--- config.mk ---
export PLATFORM = asap7
export DESIGN_NAME = alu_vector_seq
export DESIGN_NICKNAME = d
export VERILOG_FILES = /design/src/rtl/alu_vector_seq.sv
export SDC_FILE = /design/constraint.sdc
export NUM_CORES = 1
export LEC_CHECK = 0
export ABC_CLOCK_PERIOD_IN_PS = 360
export BUFFER_PORTS_ARGS = -buffer_cell BUFx4_ASAP7_75t_R
export CORE_ASPECT_RATIO = 1.5
export CORE_MARGIN = 2.5
export CORE_UTILIZATION = 50
export CORNER = TC
export CTS_CLUSTER_DIAMETER = 8
export DETAILED_ROUTE_END_ITERATION = 12
export GPL_TIMING_DRIVEN = 0
export PLACE_DENSITY_LB_ADDON = 0.12
export SLEW_MARGIN = 10
export SYNTH_ARGS = -nofsm -noshare
export SYNTH_HDL_FRONTEND = slang
export SYNTH_SLANG_ARGS = --single-unit
--- constraint.sdc ---
# times in ps, capacitances in fF
create_clock -name clk -period 360 [get_ports clk]
set_input_delay 36 -clock clk [delete_from_list [all_inputs] [get_ports clk]]
set_output_delay 36 -clock clk [all_outputs]
set_load 1 [all_outputs]
--- src/rtl/alu_vector_seq.sv ---
// rtl/alu_vector_seq.sv - ALU operand sequencer: corner-case table or LFSR, stepped by button or timer
module alu_vector_seq #(
  parameter int          WIDTH           = 16,
  parameter int          DEBOUNCE_CYCLES = 16,
  parameter int          AUTO_PERIOD     = 1024,
  parameter logic [31:0] SEED            = 32'h00000001
) (
  input  logic             clk,
  input  logic             reset_n,
  input  logic             step_btn,
  input  logic [1:0]       mode,
  output logic [WIDTH-1:0] a,
  output logic [WIDTH-1:0] b,
  output logic             valid,
  output logic [2:0]       index,
  output logic             wrap
);

  localparam int CW = $clog2(DEBOUNCE_CYCLES + 1);
  localparam int TW = $clog2(AUTO_PERIOD);
  localparam logic [CW-1:0] DB_LAST  = CW'(DEBOUNCE_CYCLES - 1);
  localparam logic [TW-1:0] TMR_LAST = TW'(AUTO_PERIOD - 1);

  logic          sync1, sync2, deb_level, btn_step;
  logic [CW-1:0] deb_cnt;
  logic [TW-1:0] tmr;
  logic [1:0]    mode_q;
  logic [31:0]   lfsr, lfsr_n;
  logic [2:0]    index_n;
  logic          tick, adv;

  function automatic logic [2*WIDTH-1:0] entry(input logic [2:0] i);
    logic [WIDTH-1:0] zero, one, ones, maxv, minv;
    zero = '0;
    one  = WIDTH'(1);
    ones = '1;
    maxv = {1'b0, {(WIDTH-1){1'b1}}};
    minv = {1'b1, {(WIDTH-1){1'b0}}};
    case (i)
      3'd0:    entry = {zero, one};
      3'd1:    entry = {one, maxv};
      3'd2:    entry = {ones, zero};
      3'd3:    entry = {zero, ones};
      3'd4:    entry = {ones, ones};
      3'd5:    entry = {maxv, one};
      3'd6:    entry = {maxv, ones};
      default: entry = {minv, one};
    endcase
  endfunction

  // Source is chosen by last cycle's mode; the generator by the current mode.
  always_comb begin
    lfsr_n  = {1'b0, lfsr[31:1]} ^ (lfsr[0] ? 32'h80200003 : 32'h0);
    index_n = index + 3'd1;
    tick    = mode_q[0] && (tmr == TMR_LAST);
    adv     = mode_q[0] ? tick : btn_step;
  end

  always_ff @(posedge clk or negedge reset_n) begin
    if (!reset_n) begin
      sync1     <= 1'b0;
      sync2     <= 1'b0;
      deb_cnt   <= '0;
      deb_level <= 1'b0;
      btn_step  <= 1'b0;
    end else begin
      sync1    <= step_btn;
      sync2    <= sync1;
      btn_step <= 1'b0;
      if (sync2 == deb_level) begin
        deb_cnt <= '0;
      end else if (deb_cnt == DB_LAST) begin
        deb_cnt   <= '0;
        deb_level <= sync2;
        btn_step  <= sync2;
      end else begin
        deb_cnt <= deb_cnt + 1'b1;
      end
    end
  end

  always_ff @(posedge clk or negedge reset_n) begin
    if (!reset_n) begin
      tmr    <= '0;
      mode_q <= 2'b00;
    end else begin
      mode_q <= mode;
      if (mode != mode_q || !mode[0] || tmr == TMR_LAST)
        tmr <= '0;
      else
        tmr <= tmr + 1'b1;
    end
  end

  always_ff @(posedge clk or negedge reset_n) begin
    if (!reset_n) begin
      a     <= '0;
      b     <= WIDTH'(1);
      index <= 3'd0;
      valid <= 1'b0;
      wrap  <= 1'b0;
      lfsr  <= SEED;
    end else begin
      valid <= adv;
      wrap  <= 1'b0;
      if (adv) begin
        if (mode[1]) begin
          lfsr <= lfsr_n;
          a    <= lfsr_n[31 -: WIDTH];
          b    <= lfsr_n[WIDTH-1:0];
        end else begin
          index  <= index_n;
          {a, b} <= entry(index_n);
          wrap   <= (index == 3'd7);
        end
      end
    end
  end

endmodule

--- asap7_excerpts/config.mk ---
# From asap7/config.mk (excerpt)
# A value set with ?= is a default, which the design's own settings replace.
export DONT_USE_CELLS          = *x1p*_ASAP7* *xp*_ASAP7*
export DONT_USE_CELLS          += SDF* ICG*
export PLACE_DENSITY ?= 0.60
export MIN_ROUTING_LAYER       ?= M2
export MIN_CLK_ROUTING_LAYER   ?= M4
export MAX_ROUTING_LAYER       ?= M7
--- asap7_excerpts/tech.lef ---
# From asap7/lef/asap7_tech_1x_201209.lef (excerpt)
LAYER M1
  TYPE ROUTING ;
  DIRECTION VERTICAL ;
  PITCH 0.036 ;
  WIDTH 0.018 ;
END M1
LAYER M2
  TYPE ROUTING ;
  DIRECTION HORIZONTAL ;
  WIDTH 0.018 ;
  PITCH 0.045 0.036 ;
END M2
LAYER M3
  TYPE ROUTING ;
  DIRECTION VERTICAL ;
  PITCH 0.036 ;
  WIDTH 0.018 ;
END M3
LAYER M4
  TYPE ROUTING ;
  DIRECTION HORIZONTAL ;
  PITCH 0.048 ;
  WIDTH 0.024 ;
END M4
LAYER M5
  TYPE ROUTING ;
  DIRECTION VERTICAL ;
  PITCH 0.048 ;
  WIDTH 0.024 ;
END M5
LAYER M6
  TYPE ROUTING ;
  DIRECTION HORIZONTAL ;
  PITCH 0.064 ;
  WIDTH 0.032 ;
END M6
LAYER M7
  TYPE ROUTING ;
  DIRECTION VERTICAL ;
  PITCH 0.064 ;
  WIDTH 0.032 ;
  TYPE ROUTING ;
  DIRECTION VERTICAL ;
END M7
# From asap7/lef/asap7sc7p5t_28_R_1x_220121a.lef (excerpt)
SITE asap7sc7p5t
  CLASS CORE ;
  SIZE 0.054 BY 0.270 ;
END asap7sc7p5t
--- asap7_excerpts/setRC.tcl ---
# From asap7/setRC.tcl (excerpt)
# Resistance in kohm and capacitance in fF, per um of wire. Final timing uses extracted values instead.
set_layer_rc -layer M2 -resistance 4.62311E-02 -capacitance 1.84542E-01
set_layer_rc -layer M3 -resistance 3.63251E-02 -capacitance 1.53955E-01
set_layer_rc -layer M4 -resistance 2.03083E-02 -capacitance 1.89434E-01
set_layer_rc -layer M5 -resistance 1.93005E-02 -capacitance 1.71593E-01
set_layer_rc -layer M6 -resistance 1.18619E-02 -capacitance 1.76146E-01
set_layer_rc -layer M7 -resistance 1.25311E-02 -capacitance 1.47030E-01
set_wire_rc -signal -resistance 3.23151E-02 -capacitance 1.73323E-01
set_wire_rc -clock -resistance 5.13971E-02 -capacitance 1.44549E-01
--- asap7_excerpts/cells.lib ---
/* Parts of the Liberty data used for synthesis and timing (excerpt, values as in the source).
   Cells: for some kinds of gate, the type with the most total area after synthesis of run 1. Some
   cells of the worst setup path after layout of run 1 are included. Some of that path's arcs have
   their delay table, with only the index points near the path's slews and loads. Of an arc's
   conditions, only those that set its delay on the path are kept. Units and nominal conditions, the
   same in each file, are given once. Everything else is left out. */
/* asap7/lib/NLDM/asap7sc7p5t_AO_RVT_TT_nldm_211120.lib.gz */
library (asap7sc7p5t_AO_RVT_TT_nldm_211120) {
  delay_model : table_lookup;
  capacitive_load_unit (1,ff);
  leakage_power_unit : "1pW";
  time_unit : "1ps";
  voltage_unit : "1V";
  input_threshold_pct_fall : 50;
  input_threshold_pct_rise : 50;
  nom_temperature : 25;
  nom_voltage : 0.7;
  output_threshold_pct_fall : 50;
  output_threshold_pct_rise : 50;
  slew_lower_threshold_pct_fall : 10;
  slew_lower_threshold_pct_rise : 10;
  slew_upper_threshold_pct_fall : 90;
  slew_upper_threshold_pct_rise : 90;
  operating_conditions (PVT_0P7V_25C) {
    process : 1;
    temperature : 25;
    voltage : 0.7;
  }
  lu_table_template (delay_template_7x7_x1) {
    variable_1 : input_net_transition;
    variable_2 : total_output_net_capacitance;
  }
  cell (AO21x1_ASAP7_75t_R) {
    area : 0.08748;
    pin (Y) {
      direction : output;
      function : "(A1 * A2) + (B)";
      timing () {
        related_pin : "A1";
        timing_sense : positive_unate;
        timing_type : combinational;
        cell_fall (delay_template_7x7_x1) {
          index_1 ("20, 40");
          index_2 ("0.72, 1.44");
          values ( \
            "24.4273, 27.4572", \
            "29.9196, 33.0527" \
          );
        }
      }
    }
    pin (A1) {
      direction : input;
      capacitance : 0.556025;
    }
    pin (A2) {
      direction : input;
      capacitance : 0.57002;
    }
    pin (B) {
      direction : input;
      capacitance : 0.570737;
    }
  }
  cell (AOI22x1_ASAP7_75t_R) {
    area : 0.1458;
    leakage_power () {
      value : 176.342;
    }
    pin (Y) {
      direction : output;
      function : "(!A1 * !B1) + (!A1 * !B2) + (!A2 * !B1) + (!A2 * !B2)";
      timing () {
        related_pin : "A2";
        timing_sense : negative_unate;
        timing_type : combinational;
        when : "(A1 * !B1 * B2)";
        cell_rise (delay_template_7x7_x1) {
          index_1 ("10, 20, 40");
          index_2 ("0.72, 1.44, 2.88");
          values ( \
            "12.8441, 15.8025, 21.5058", \
            "15.9519, 18.8984, 24.661", \
            "20.5719, 24.5059, 31.2411" \
          );
        }
      }
    }
    pin (A1) {
      direction : input;
      capacitance : 1.07125;
    }
    pin (A2) {
      direction : input;
      capacitance : 1.20547;
    }
    pin (B1) {
      direction : input;
      capacitance : 0.977455;
    }
    pin (B2) {
      direction : input;
      capacitance : 1.12135;
    }
  }
}
/* asap7/lib/NLDM/asap7sc7p5t_INVBUF_RVT_TT_nldm_220122.lib.gz */
library (asap7sc7p5t_INVBUF_RVT_TT_nldm_211120) {
  lu_table_template (delay_template_7x7_x1) {
    variable_1 : input_net_transition;
    variable_2 : total_output_net_capacitance;
  }
  cell (BUFx12f_ASAP7_75t_R) {
    area : 0.26244;
    pin (Y) {
      direction : output;
      function : "A";
      timing () {
        related_pin : "A";
        timing_sense : positive_unate;
        timing_type : combinational;
        cell_fall (delay_template_7x7_x1) {
          index_1 ("10, 20, 40");
          index_2 ("11.52, 23.04");
          values ( \
            "20.4883, 24.4453", \
            "23.9807, 27.9103", \
            "30.0249, 34.0631" \
          );
        }
      }
    }
    pin (A) {
      direction : input;
      capacitance : 2.34288;
    }
  }
  cell (BUFx6f_ASAP7_75t_R) {
    area : 0.1458;
    pin (Y) {
      direction : output;
      function : "A";
      timing () {
        related_pin : "A";
        timing_sense : positive_unate;
        timing_type : combinational;
        cell_fall (delay_template_7x7_x1) {
          index_1 ("10, 20");
          index_2 ("2.88, 5.76, 11.52");
          values ( \
            "17.6858, 19.9362, 23.7036", \
            "21.2604, 23.4789, 27.2467" \
          );
        }
      }
    }
    pin (A) {
      direction : input;
      capacitance : 1.20287;
    }
  }
}
/* asap7/lib/NLDM/asap7sc7p5t_OA_RVT_TT_nldm_211120.lib.gz */
library (asap7sc7p5t_OA_RVT_TT_nldm_211120) {
  cell (OA31x2_ASAP7_75t_R) {
    area : 0.2187;
    leakage_power () {
      value : 191.122;
    }
    pin (Y) {
      direction : output;
      function : "(A1 * B1) + (A2 * B1) + (A3 * B1)";
    }
    pin (A1) {
      direction : input;
      capacitance : 0.881756;
    }
    pin (A2) {
      direction : input;
      capacitance : 0.886317;
    }
    pin (A3) {
      direction : input;
      capacitance : 1.06364;
    }
    pin (B1) {
      direction : input;
      capacitance : 0.5018;
    }
  }
}
/* asap7/lib/NLDM/asap7sc7p5t_SEQ_RVT_TT_nldm_220123.lib */
library (asap7sc7p5t_SEQ_RVT_TT_nldm_220123) {
  lu_table_template (delay_template_7x7) {
    variable_1 : input_net_transition;
    variable_2 : total_output_net_capacitance;
  }
  cell (DFFASRHQNx1_ASAP7_75t_R) {
    area : 0.37908;
    leakage_power () {
      value : 288.555;
    }
    pin (QN) {
      direction : output;
      function : "IQN";
      timing () {
        related_pin : "CLK";
        timing_sense : non_unate;
        timing_type : rising_edge;
        cell_fall (delay_template_7x7) {
          index_1 ("20, 40, 80");
          index_2 ("1.44, 2.88, 5.76");
          values ( \
            "63.2169, 72.3062, 85.7377", \
            "68.8819, 77.9739, 91.4094", \
            "77.1001, 86.1947, 99.6339" \
          );
        }
      }
    }
    pin (CLK) {
      direction : input;
      capacitance : 0.462899;
    }
    pin (D) {
      direction : input;
      capacitance : 0.561679;
    }
    pin (RESETN) {
      direction : input;
      capacitance : 0.73979;
    }
    pin (SETN) {
      direction : input;
      capacitance : 1.07945;
    }
    ff (IQN,IQNN) {
      clear : "!SETN";
      clocked_on : "CLK";
      next_state : "!D";
      preset : "!RESETN";
    }
  }
}
/* asap7/lib/NLDM/asap7sc7p5t_SIMPLE_RVT_TT_nldm_211120.lib.gz */
library (asap7sc7p5t_SIMPLE_RVT_TT_nldm_211120) {
  lu_table_template (delay_template_7x7_x1) {
    variable_1 : input_net_transition;
    variable_2 : total_output_net_capacitance;
  }
  cell (AND2x2_ASAP7_75t_R) {
    area : 0.08748;
    leakage_power () {
      value : 149.786;
    }
    pin (Y) {
      direction : output;
      function : "(A * B)";
    }
    pin (A) {
      direction : input;
      capacitance : 0.483326;
    }
    pin (B) {
      direction : input;
      capacitance : 0.526322;
    }
  }
  cell (OR3x1_ASAP7_75t_R) {
    area : 0.08748;
    leakage_power () {
      value : 98.7865;
    }
    pin (Y) {
      direction : output;
      function : "(A) + (B) + (C)";
      timing () {
        related_pin : "A";
        timing_sense : positive_unate;
        timing_type : combinational;
        cell_fall (delay_template_7x7_x1) {
          index_1 ("10, 20");
          index_2 ("1.44, 2.88, 5.76");
          values ( \
            "30.3813, 36.3023, 46.604", \
            "33.2429, 39.1567, 49.4658" \
          );
        }
      }
    }
    pin (A) {
      direction : input;
      capacitance : 0.591509;
    }
    pin (B) {
      direction : input;
      capacitance : 0.553062;
    }
    pin (C) {
      direction : input;
      capacitance : 0.553348;
    }
  }
  cell (OR4x1_ASAP7_75t_R) {
    area : 0.10206;
    pin (Y) {
      direction : output;
      function : "(A) + (B) + (C) + (D)";
      timing () {
        related_pin : "D";
        timing_sense : positive_unate;
        timing_type : combinational;
        cell_fall (delay_template_7x7_x1) {
          index_1 ("40, 80, 160");
          index_2 ("0.72, 1.44");
          values ( \
            "42.9612, 47.0284", \
            "47.8582, 52.0525", \
            "54.7942, 59.236" \
          );
        }
      }
    }
    pin (A) {
      direction : input;
      capacitance : 0.596175;
    }
    pin (B) {
      direction : input;
      capacitance : 0.551855;
    }
    pin (C) {
      direction : input;
      capacitance : 0.547777;
    }
    pin (D) {
      direction : input;
      capacitance : 0.567232;
    }
  }
}
# Word-level counts from Yosys, hierarchy flattened
# Cells that the tools add are included.
# totals
elab_cells	50
regBits	90
output_inout_bits	37
in_bits	5
# op_classes
n_reduce_logical	8
n_addsub	3
bitwise_logic	3
n_eq_ne	11
mux	12
# ops
operator	count
one-hot mux 32 bit (7 select lines)	1
two-way mux 16 bit	2
two-way mux 32 bit	1
XOR 31 x 32 -> 32 bit	1
equality test 3 bit, second input constant	4
adder 10 x 1 -> 10 bit, second input constant	1
equality test 10 bit, second input constant	1
two-way mux 10 bit	1
two-way mux 5 bit	2
equality test 3 x 2 -> 1 bit, second input constant	2
AND reduction 2 bit	3
adder 5 x 1 -> 5 bit, second input constant	1
equality test 5 x 4 -> 1 bit, second input constant	1
two-way mux 1 bit	5
adder 3 x 1 -> 3 bit, second input constant	1
equality test 3 x 1 -> 1 bit, second input constant	1
logical NOT 3 bit	1
logical OR 1 bit	2
inequality test 2 bit	1
inverter 1 bit	2
equality test 1 bit	1
logical AND 1 bit	1
logical NOT 1 bit	1

# Depth between registers and ports, before layout
# Gate-level depths: netlist of run 1.
# depth
ltp_word	4
ltp_mapped	7
ltp_nobuf	5

# Least setup slack after synthesis of run 1
# OpenSTA, ideal clock, no wires.
# synth_path
path_kind	reg2reg
from	register tmr[0]
to	register lfsr[16]
required_ps	331.4
stages_incl_launch_ff	8
setup_time_ps	28.6
n_path_buf	3
arrival_ps	257.3
period_less_slack_ps	285.9
path_slack_ps	74.1
cell_sequence	DFFASRHQNx1 -> OR4x1 -> BUFx6f -> OR3x1 -> AO21x1 -> BUFx6f -> BUFx12f -> AOI22x1
# synth_via
elab_chain_len	4
# synth_rtl
item	line	source
start: declaration	26	logic [TW-1:0] tmr;
start signal: assignment	91	tmr <= tmr + 1'b1;
equality test 10 bit	55	tick = mode_q[0] && (tmr == TMR_LAST);
logical AND 1 bit	55	
two-way mux 1 bit	56	adv = mode_q[0] ? tick : btn_step;
AND reduction 2 bit (no source line)	n/a	
end signal: assignment	108	lfsr <= lfsr_n;
end: declaration	28	logic [31:0] lfsr, lfsr_n;
# No other way between the ends.
# A chain may end at the register's enable or synchronous reset.

# Final worst setup path of run 1
# layout_path
from	register tmr[0]
to	register lfsr[7]
# Same word-level chain as after synthesis.

# Cells and area after synthesis of run 1, for the excerpt's cell types
# synth_cell_usage
cell_type	count	total_area_um2
DFFASRHQNx1	90	34.117
OA31x2	28	6.124
AOI22x1	30	4.374
AND2x2	40	3.499
OR3x1	38	3.324
BUFx12f	3	0.787
BUFx6f	5	0.729
AO21x1	5	0.437
OR4x1	3	0.306
types not in the excerpt (20)	156	13.253
all cells	398	66.951

# Slew, load and delay along the final worst setup path of run 1
# With extracted wires. A load is pins plus wire; the timer also models wire resistance, so a delay can differ from the table's value at that load.
# layout_path_start
path_kind	reg2reg
launch_clk_at_ps	63.8
# layout_path_arcs
cell_type	arc	edges	wire_delay_in_ps	in_slew_ps	fanout	output_load_fF	cell_delay_ps	t_out_ps
DFFASRHQNx1	CLK->QN	rise->fall	0.0	24.4	5	3.90	78.2	142.0
OR4x1	D->Y	fall->fall	0.2	46.1	1	1.28	46.9	189.1
BUFx6f	A->Y	fall->fall	0.1	18.3	8	6.62	23.0	212.2
OR3x1	A->Y	fall->fall	1.3	13.5	4	2.94	37.3	250.8
AO21x1	A1->Y	fall->fall	0.3	27.6	1	1.22	28.6	279.7
BUFx6f	A->Y	fall->fall	0.0	13.8	4	8.43	22.8	302.6
BUFx12f	A->Y	fall->fall	0.4	15.0	10	13.47	21.6	324.6
AOI22x1	A2->Y	fall->rise	3.0	17.2	1	0.91	15.8	343.4
# layout_path_end
arrival_ps	343.5
required_ps	404.4
path_slack_ps	60.9

==> impl_metrics.csv, run 1 <==
group,metric,value,unit
synth,synth_top_cells_by_area,"DFFASRHQNx1_ASAP7_75t_R, OA31x2_ASAP7_75t_R, AOI22x1_ASAP7_75t_R, AND2x2_ASAP7_75t_R, OR3x1_ASAP7_75t_R",
cts,clock_tree.root_cell,"BUFx4_ASAP7_75t_R",
detailed_routing,postRouteAntennaNets,0,
flow_run,max_cap_viol_count,0,
timing,worst_case_clock_skew,4.24,ps
setup_path,crit_cells,7,
setup_path,worst_setup_path_endpoint,"lfsr[7]",
pwr,total_power,0.000420,W
timing,setup_violations,0,
setup_path,worst_setup_path_end_kind,"flop",
global_routing,grtUsagem3,11.1,%
setup_path,crit_path_frequent_cell,"BUFx6f_ASAP7_75t_R",
pwr,power_leakage,69.6,nW
synth,combinational_family_with_the_most_area_after_synthesis,"compound AO/OA/AOI/OAI gates",
floorplanning,floorplan.die.height,19.2,µm
synth,synthesis.yosys.warnings,1,
pwr,power.share.switching,28.1,%
global_routing,grt_start_max_net_pins,91,
setup_path,crit_chain,"OR4x1 > BUFx6f > OR3x1 > AO21x1 > BUFx6f > BUFx12f > AOI22x1",
floorplanning,fp-row-count,51,
synth,postSynthCellCount,398,
setup_path,crit_buf_inv,3,
setup_path,crit_fanout,10,
synth,synth_top_area_share,51.0,%
floorplanning,design.core.area,129,µm²
synth,xor_xnor_fraction_of_synth_area,3.11,%
floorplanning,initial_core_util,51.7,%
placement,gpl.final_weighted_congestion,0.547,
synth,yosysMostFrequentCell,"DFFASRHQNx1_ASAP7_75t_R",
worst_hold_path,tightest_hold_check_type,"input pin to flop",
synth,synth-async-reset-ratio,100,%
cts,cts_clk_pin_slew_worst_paths,25,ps
synth,post_synth_fa_ha_maj_area_fraction,0,%
timing,finalCritPeriodShare,83.1,%
setup_path,critPathMaxStageDelay,78,ps
cts,cts_resized,0,
setup_path,setup.worst_path.start_class,"flop",
synth,synthDominantAreaCellType,"DFFASRHQNx1_ASAP7_75t_R",
detailed_routing,dr.first_iter.drc_count,138,
pwr,share_comb_of_total_power,8.0,%
synth,synthesis.area,67.0,µm²
layout,layout-drive-gt1-share,34.2,%
synth,postSynth.topFlopCell,"DFFASRHQNx1_ASAP7_75t_R",
synth,synth_cell_types,29,
synth,synth_seq_cells,90,
synth,post_synthesis_average_cell_area,0.168,µm²
timing,final-hold-violation-count,0,
synth,synth-seq-area-share,51.0,%
detailed_routing,post_drt_via_cell_ratio,6.12,
setup_path,worst_setup_path_startpoint,"tmr[0]",
setup_path,crit_family,"simple AND/OR/NAND/NOR gates",
synth,synth_top_cells_by_count,"DFFASRHQNx1_ASAP7_75t_R, INVx1_ASAP7_75t_R, AND2x2_ASAP7_75t_R",
synth,yosys.area_share.simple,18.6,%
global_routing,first_global_vias,3810,
cts,clk-insertion-delay-late,65,ps
pwr,power_density,5190,nW/µm²
cts,cts.sink_count,90,
cts,cts_tree,"done",
layout,layout.cells.non_filler,655,
pwr,irDropWorstVdd,0.00199,V
layout,area.growth.synth_to_final,20.8,%
global_routing,grtUsagem4,1.44,%
setup_path,regToRegEndpoint,"lfsr[7]",
layout,finalNetCount,554,
detailed_routing,drc,0,
placement,placed_cells,630,
timing,totalNegativeSetupSlack,0,ps
timing,maxSlewHeadroom,61.5,%
timing,fmax,3340,MHz
timing,rsz0062_at_grt,"no",
setup_path,cp_data_arrival_time,344,ps
pwr,sequentialPowerShare,48.8,%
layout,diodes,0,
global_routing,groute.layer.m2.usage,11.1,%
layout,fillers,690,
cts,cts_made_buffers,9,
detailed_routing,1st_pass_router_iterations,2,
setup_path,slowest_stage,"DFFASRHQNx1_ASAP7_75t_R",
setup_path,crit_required,404,ps
detailed_routing,wl,1160,µm
global_routing,gr-max-usage-layer,"M3",
cts,cts.htree.levels,3,
timing,period_needed,299,ps
timing,timing_worst_slew_pin_value,123,ps
detailed_routing,drt-wirelength-per-cell,1.77,µm
global_routing,grt_first_pass_wirelength,1910,µm
global_routing,gr-usage-all-layers,5.17,%
setup_path,timing.reg2reg.setup_slack,61,ps
setup_path,worst-setup-path-type,"flop to flop",
setup_path,timing.reg2reg.worst_path_depth,7,
synth,synth_compound_gate_area_share,19.7,%
floorplanning,die_area,277,µm²
timing,report.final.slew_viol_count,0,
global_routing,global_route.overflow_total,0,
pwr,cellInternalPower,0.000302,W
pwr,netSwitchingPower,0.000118,W
setup_path,critical_path.reg2reg.startpoint,"tmr[0]",
outcome,run_status,"finished, final reports clean",
floorplanning,floorplan.io_pins,42,
placement,post-dp-hpwl,863,µm
floorplanning,die_width,14.4,µm
placement,port_buffer_cells,41,
cts,clk_path_buf_depth,2,
pwr,share_clk_of_total_power,43.2,%
detailed_routing,num_vias,4010,
registers in the layout, summed over array words and instances (netlist names):
register,flops
btn_step,1
deb_cnt,5
tmr,10
a,16
deb_level,1
b,16
valid,1
lfsr,32
index,3
wrap,1
sync2,1
mode_q,2
sync1,1
per-layer routing:
metal  vias up  wire length, µm  part of all wire [%]
M7           -                0                     0
M6           0                0                     0
M5           0               21                   1.8
M4          33               67                   5.8
M3         157              628                    54
M2        2281              439                    38
M1        1539                -                     -
power groups by stage:
stage               sequential (W)  combinational [W]  clock, W
finish                    0.000205          0.0000336  0.000181
detailed placement        0.000212          0.0000302         0
global placement          0.000212          0.0000299         0
floorplan                 0.000211          0.0000209         0
CTS                       0.000205          0.0000313  0.000184
global route              0.000205          0.0000359  0.000193
timing repair:
action / in CTS / in global routing
setup buffers: 0 / 0
endpoints found under the hold margin: 3 / 44
hold buffers: 6 / 3
worst min-delay path by stage:
| stage | startpoint | end | slack (ps) | depth (start not counted) |
|---|---|---|---|---|
| after floorplan | reset_n | b[0] | 9 | 0 |
| final | step_btn | sync1 | 11 | 3 |
| after global placement | sync1 | sync2 | 48 | 1 |
| after detailed placement | step_btn | sync1 | 49 | 1 |
| after global routing | step_btn | sync1 | 6 | 3 |
| after CTS | step_btn | sync1 | 9 | 3 |
per-stage QoR:
step | area [µm²] | hold WS, ps | util [%] | setup slack (ps)
6_report | 80.9 | 10.8 | 62.5 | 60.9
2_1_floorplan | 70.8 | 9.33 | - | 74.1
4_1_cts | 80.2 | 9.22 | 62.0 | 61.7
5_1_grt | 80.9 | 5.70 | 62.5 | 52.2
3_5_place_dp | 78.0 | 48.7 | 60.3 | 62.7
3_3_place_gp | 78.0 | 48.2 | 60.3 | 64.5
layout make-up:
cell class,count,area [µm²],area share (%)
Clock inverter,1,0.0729,0.0901
Tie cell,90,3.94,4.87
Timing Repair Buffer,51,5.28,6.52
Inverter,46,2.04,2.52
Multi-Input combinational cell,233,27.7,34.2
Clock buffer,14,1.72,2.13
Buffer,28,3.05,3.77
Sequential cell,90,34.1,42.2
Tap cell,102,2.97,3.68
cells by family (layout without fill, tap and decap cells):
logic type / count (synthesis) / after routing
and+or+nand+nor: 140 / 140
DFF: 90 / 90
AOI/OAI and AO/OA: 80 / 80
buffers and inverters: 74 / 140
xor gates and xnor gates: 13 / 13
other: 1 / 90
tightest hold or removal path, stage by stage:
cell and delay [ps]:
BUFx2_ASAP7_75t_R 15, BUFx4_ASAP7_75t_R 24, BUFx2_ASAP7_75t_R 18
layout by cell type, fill, tap and decap left out, types with 4 or more instances in the layout:
| cell | count |
|---|---|
| AND2x2_ASAP7_75t_R | 40 |
| AND3x1_ASAP7_75t_R | 12 |
| AO21x1_ASAP7_75t_R | 5 |
| AOI22x1_ASAP7_75t_R | 30 |
| BUFx2_ASAP7_75t_R | 25 |
| BUFx3_ASAP7_75t_R | 5 |
| BUFx4_ASAP7_75t_R | 50 |
| BUFx6f_ASAP7_75t_R | 5 |
| DFFASRHQNx1_ASAP7_75t_R | 90 |
| INVx1_ASAP7_75t_R | 45 |
| NAND2x1_ASAP7_75t_R | 11 |
| NOR2x1_ASAP7_75t_R | 30 |
| OA211x2_ASAP7_75t_R | 4 |
| OA31x2_ASAP7_75t_R | 28 |
| OAI21x1_ASAP7_75t_R | 5 |
| OR3x1_ASAP7_75t_R | 38 |
| TIEHIx1_ASAP7_75t_R | 90 |
| XNOR2x2_ASAP7_75t_R | 5 |
| XOR2x2_ASAP7_75t_R | 8 |
Power figures use the tool's default switching activity.
==> inputs of run 2 (changes only) <==
- ABC_CLOCK_PERIOD_IN_PS: 360 -> 271
- clock period: 360 -> 271 ps (I/O delays scaled with it)
==> run 2 against run 1 <==
The flow now finishes with violations (negative setup slack). Via count increased by 2.6%. Cell count increased by 2.3%. Clock skew increased by 0.46 ps. Count of clock-buffer cells in the layout decreased by 2. Die area unchanged. First-iteration DRC count decreased by 46%. Highest routed layer unchanged. Core utilization increased by 1.2 points. Power increased by 27%. Combinational power increased by 29%. Sequential power increased by 33%.
==> impl_metrics.csv, run 2 (same netlist as run 1, synthesis figures left out) <==
group,metric,value,unit
detailed_routing,1st_pass_router_iterations,2,
timing,setup_violations,61,
cts,cts.sink_count,90,
floorplanning,floorplan.io_pins,42,
setup_path,worst_setup_path_end_kind,"flop",
cts,cts_tree,"done",
global_routing,grt_first_pass_wirelength,1940,µm
cts,clock_tree.root_cell,"BUFx4_ASAP7_75t_R",
global_routing,gr-usage-all-layers,5.26,%
layout,area.growth.synth_to_final,23.2,%
global_routing,global_route.overflow_total,0,
layout,biggest_register,"lfsr",
timing,timing.final.ws_setup,-6.14,ps
pwr,power_leakage,74.6,nW
setup_path,crit_fanout,10,
setup_path,setup.worst_path.start_class,"flop",
setup_path,crit_path_frequent_cell,"BUFx6f_ASAP7_75t_R",
detailed_routing,post_drt_via_cell_ratio,6.14,
pwr,irDropWorstVdd,0.00269,V
pwr,netSwitchingPower,0.000165,W
pwr,share_clk_of_total_power,40.9,%
pwr,power.share.switching,30.9,%
timing,final-hold-violation-count,0,
worst_hold_path,tightest_hold_check_type,"input pin to async pin",
layout,diodes,0,
pwr,sequentialPowerShare,51.0,%
cts,clk-insertion-delay-late,66,ps
timing,worst_case_clock_skew,4.70,ps
detailed_routing,num_vias,4114,
layout,layout-drive-gt1-share,36.1,%
pwr,share_comb_of_total_power,8.2,%
cts,cts_clk_pin_slew_worst_paths,26,ps
detailed_routing,postRouteAntennaNets,0,
global_routing,first_global_vias,3844,
pwr,cellInternalPower,0.000368,W
timing,whs,5.20,ps
placement,gpl.final_weighted_congestion,0.547,
timing,rsz0062_at_grt,"yes",
cts,clk_path_buf_depth,2,
floorplanning,die_width,14.4,µm
cts,cts_made_buffers,9,
pwr,total_power,0.000534,W
setup_path,cp_data_arrival_time,323,ps
floorplanning,initial_core_util,51.7,%
floorplanning,die_area,277,µm²
timing,timing_worst_slew_pin_value,266,ps
floorplanning,floorplan.die.height,19.2,µm
cts,cts.htree.levels,3,
layout,mostFrequentLayoutCells,"DFFASRHQNx1_ASAP7_75t_R, TIEHIx1_ASAP7_75t_R, BUFx4_ASAP7_75t_R",
placement,port_buffer_cells,41,
timing,report.final.slew_viol_count,0,
timing,finalCritPeriodShare,102,%
placement,placed_cells,630,
flow_run,max_cap_viol_count,0,
layout,top_regs,"lfsr (32), a (16), b (16)",
detailed_routing,wl,1170,µm
timing,totalNegativeSetupSlack,-188,ps
timing,maxSlewHeadroom,16.8,%
outcome,run_status,"finished, violations left",
layout,layout.cells.non_filler,670,
layout,finalNetCount,568,
floorplanning,design.core.area,129,µm²
layout,final_core_utilization,63.8,%
setup_path,critPathMaxStageDelay,65,ps
global_routing,grt_start_max_net_pins,91,
setup_path,worst-setup-path-type,"flop to flop",
timing,period_needed,277,ps
pwr,power_density,6470,nW/µm²
placement,post-dp-hpwl,850,µm
detailed_routing,dr.first_iter.drc_count,74,
timing,fmax,3610,MHz
setup_path,crit_chain,"OR4x1 > BUFx6f > OR3x1 > AO21x1 > BUFx6f > BUFx12f > AOI22x1",
layout,largest_register_ffs,32,
setup_path,slowest_stage,"DFFASRHQNx1_ASAP7_75t_R",
floorplanning,fp-row-count,51,
outcome,failed_checks,"negative setup slack",
setup_path,crit_required,317,ps
detailed_routing,drc,0,
detailed_routing,drt-wirelength-per-cell,1.75,µm
## run 2: layout make-up
class                   count  area [µm²]
repair buffers             65        6.37
multi-input cells         233        27.8
inverters                  46        2.08
well taps                 102        2.97
clock inverters             4       0.321
tie cells                  90        3.94
fillers                   698        46.9
clock buffers              12        1.24
plain buffers              28        3.62
flip-flops and latches     90        34.1
## run 2: through the flow
step / setup slack (ps) / area (µm²)
5_1_grt: -12.1 / 82.5
4_1_cts: -3.25 / 82.0
2_1_floorplan: -13.8 / 70.8
3_5_place_dp: -28.5 / 78.0
3_3_place_gp: -24.0 / 78.0
6_report: -6.14 / 82.5
## run 2: final timing paths
path / from / slack (ps) / depth (start not counted) / to
worst min register to register: sync1 / 47 / 1 / sync2
min in group clk: step_btn / 17 / 4 / sync1
worst max-delay path: tmr[1] / -6 / 7 / lfsr[10]
max in group asynchronous: reset_n / 151 / 2 / lfsr[0]
worst min-delay path: reset_n / 5 / 2 / b[13]
worst max register to register: tmr[1] / -6 / 7 / lfsr[10]
## run 2: routing by layer
| layer | up-vias | GRT usage, % | wire length, µm |
|---|---|---|---|
| M1 | 1567 | - | - |
| M5 | 0 | 1.38 | 23 |
| M3 | 157 | 11.3 | 619 |
| M6 | 0 | 0 | 0 |
| M2 | 2358 | 11.3 | 461 |
| M7 | - | 0 | 0 |
| M4 | 32 | 1.51 | 68 |
## run 2: worst max-delay path: cells and delay by family (launching register included)
kind	cells	cell delay [ps]
AOI/OAI and AO/OA	2	41
and+or+nand+nor	2	76
DFF	1	65
buffers and inverters	3	71
## run 2: power by group through the flow
stage | Sequential (W) | Clock, W | Combinational (W)
floorplan | 0.000281 | 0 | 0.0000277
global placement | 0.000281 | 0 | 0.0000397
detailed placement | 0.000281 | 0 | 0.0000400
CTS | 0.000272 | 0.000222 | 0.0000428
global route | 0.000272 | 0.000234 | 0.0000467
finish | 0.000272 | 0.000218 | 0.0000435
## run 2: timing repair
action,4_1_cts,5_1_grt
gates resized for setup,16,3
endpoints found under the hold margin,3,13
pin swaps,4,21
hold buffers,8,2
endpoints found under the setup margin,64,64
setup buffers,10,3
gates cloned,1,0
==> inputs of run 3 (changes only) <==
- CORE_MARGIN: 2.5 -> default
- REMOVE_ABC_BUFFERS: default -> 1
==> run 3 against run 2 <==
The run ends with negative hold slack, negative setup slack unresolved. Clock power grew 5%. Fmax rose by 0.23%. Non-clock buffer count is 16 lower. Global-route usage up 3.0 points. First-iteration DRC count up 28%. Wire length grew 3.1%. Critical path depth down 2. Die area fell by 33%. Critical endpoint is now lfsr[8]. Highest routed layer unchanged.
==> impl_metrics.csv, run 3 (same netlist as run 1, synthesis figures left out) <==
group,metric,value,unit
outcome,run_status,"finished, violations left",
outcome,failed_checks,"negative hold slack, negative setup slack",
timing,rsz0062_at_grt,"yes",
global_routing,gr-usage-all-layers,8.29,%
floorplanning,die_width,11.4,µm
layout,largest_register_ffs,32,
layout,mostFrequentLayoutCells,"DFFASRHQNx1_ASAP7_75t_R, TIEHIx1_ASAP7_75t_R, BUFx4_ASAP7_75t_R",
setup_path,setup.worst_path.start_class,"flop",
cts,clock_tree.root_cell,"BUFx4_ASAP7_75t_R",
detailed_routing,dr.first_iter.drc_count,95,
placement,gpl.final_weighted_congestion,0.523,
timing,whs,-14.0,ps
layout,layout-drive-gt1-share,35.7,%
setup_path,worst-setup-path-type,"flop to flop",
placement,detailed_place.area,75.7,µm²
layout,biggest_register,"lfsr",
placement,place_worst_setup_slack,-107,ps
cts,clk-insertion-delay-late,65,ps
detailed_routing,wl,1210,µm
layout,top_regs,"lfsr (32), a (16), b (16)",
placement,placed_cells,606,
timing,maxSlewHeadroom,20.1,%
cts,cts_clk_pin_slew_worst_paths,27,ps
detailed_routing,post_drt_via_cell_ratio,6.32,
layout,layout.cells.non_filler,659,
setup_path,crit_fanout,13,
timing,timing_worst_slew_pin_value,256,ps
layout,diodes,0,
floorplanning,die_area,185,µm²
detailed_routing,drt-wirelength-per-cell,1.83,µm
setup_path,worst_setup_path_startpoint,"tmr[3]",
detailed_routing,postRouteAntennaNets,0,
layout,finalNetCount,556,
pwr,power_density,6620,nW/µm²
cts,cts.htree.levels,3,
setup_path,cp_data_arrival_time,321,ps
timing,timing.final.ws_setup,-5.50,ps
floorplanning,floorplan.io_pins,42,
cts,cts_made_buffers,9,
global_routing,first_global_vias,3985,
floorplanning,fp-row-count,52,
setup_path,worst_setup_path_end_kind,"flop",
placement,port_buffer_cells,41,
detailed_routing,1st_pass_router_iterations,3,
cts,cts_tree,"done",
detailed_routing,drc,0,
worst_hold_path,tightest_hold_check_type,"input pin to async pin",
detailed_routing,num_vias,4168,
timing,final-hold-violation-count,7,
pwr,irDropWorstVdd,0.00230,V
pwr,total_power,0.000543,W
floorplanning,initial_core_util,50.8,%
floorplanning,floorplan.die.height,16.2,µm
layout,area.growth.synth_to_final,22.5,%
setup_path,crit_required,316,ps
timing,worst_case_clock_skew,4.73,ps
pwr,power_leakage,73.2,nW
timing,setup_violations,24,
setup_path,critical_path.reg2reg.startpoint,"tmr[3]",
placement,post-dp-hpwl,684,µm
flow_run,max_cap_viol_count,0,
global_routing,grt_start_max_net_pins,91,
cts,cts.sink_count,90,
timing,finalCritPeriodShare,102,%
floorplanning,design.core.area,132,µm²
timing,period_needed,276,ps
global_routing,grt_first_pass_wirelength,1990,µm
timing,fmax,3620,MHz
global_routing,global_route.overflow_total,0,
timing,report.final.slew_viol_count,0,
cts,clk_path_buf_depth,2,
layout,postLayoutCellArea,82.0,µm²
==> run 3: changes by cell type in the layout (fill, tap and decap cells not counted), sizes merged <==
cell	delta
AND2	+2
BUF	-17
INV	+1
NOR3	+1
==> run 3: metal layers <==
metal / vias to the layer above / routed length [µm] / GRT usage (%)
M1: 1545 / - / -
M2: 2400 / 431 / 18.0
M3: 193 / 671 / 18.4
M4: 30 / 76 / 1.59
M5: 0 / 29 / 2.33
M6: 0 / 0 / 0
M7: - / 0 / 0
==> run 3: worst max-delay path, cell delays in order, from the launching register on <==
cell and delay, ps:
DFFASRHQNx1_ASAP7_75t_R 65, OR4x2_ASAP7_75t_R 56, OR3x2_ASAP7_75t_R 44, AO21x2_ASAP7_75t_R 35, BUFx6f_ASAP7_75t_R 28, AOI22x1_ASAP7_75t_R 20
==> run 3: metrics by stage <==
stage          utilization, %  TNS, ps
6_report                 62.2    -71.7
5_1_grt                  62.2     -216
4_1_cts                  61.8    -26.3
3_5_place_dp             57.4    -6349
3_3_place_gp             56.9   -11325
2_1_floorplan               -    -5273
==> run 3: cell type report <==
type | count | area, µm²
Clock inverter | 4 | 0.292
Clock buffer | 11 | 1.33
Inverter | 46 | 2.20
Tap cell | 104 | 3.03
Timing Repair Buffer | 77 | 8.40
Tie cell | 90 | 3.94
Timing Repair inverter | 1 | 0.190
Multi-Input combinational cell | 236 | 28.5
Sequential cell | 90 | 34.1
Fill cell | 689 | 49.9
==> run 3: worst paths after layout <==
kind | depth (start not counted) | slack, ps | endpoint
worst min-delay path | 1 | -14 | tmr[2]
min in group clk | 4 | 16 | sync1
worst max register to register | 5 | -5 | lfsr[8]
worst min register to register | 1 | 45 | sync2
worst max-delay path | 5 | -5 | lfsr[8]
max in group asynchronous | 1 | 163 | b[0]
==> run 3: power breakdown <==
part	total, W	leakage (nW)	internal, W	switching [W]
combinational	0.0000430	55.9	0.0000123	0.0000306
sequential	0.000272	15.3	0.000270	0.00000213
clock	0.000228	2.00	0.0000968	0.000131
==> run 3: timing repair <==
item,4_1_cts,5_1_grt
cloned,4,0
setup buffers,22,5
pin swaps,12,14
endpoints found under the hold margin,3,1
resized for setup,22,0
setup endpoints to repair,69,61
hold buffers,6,1
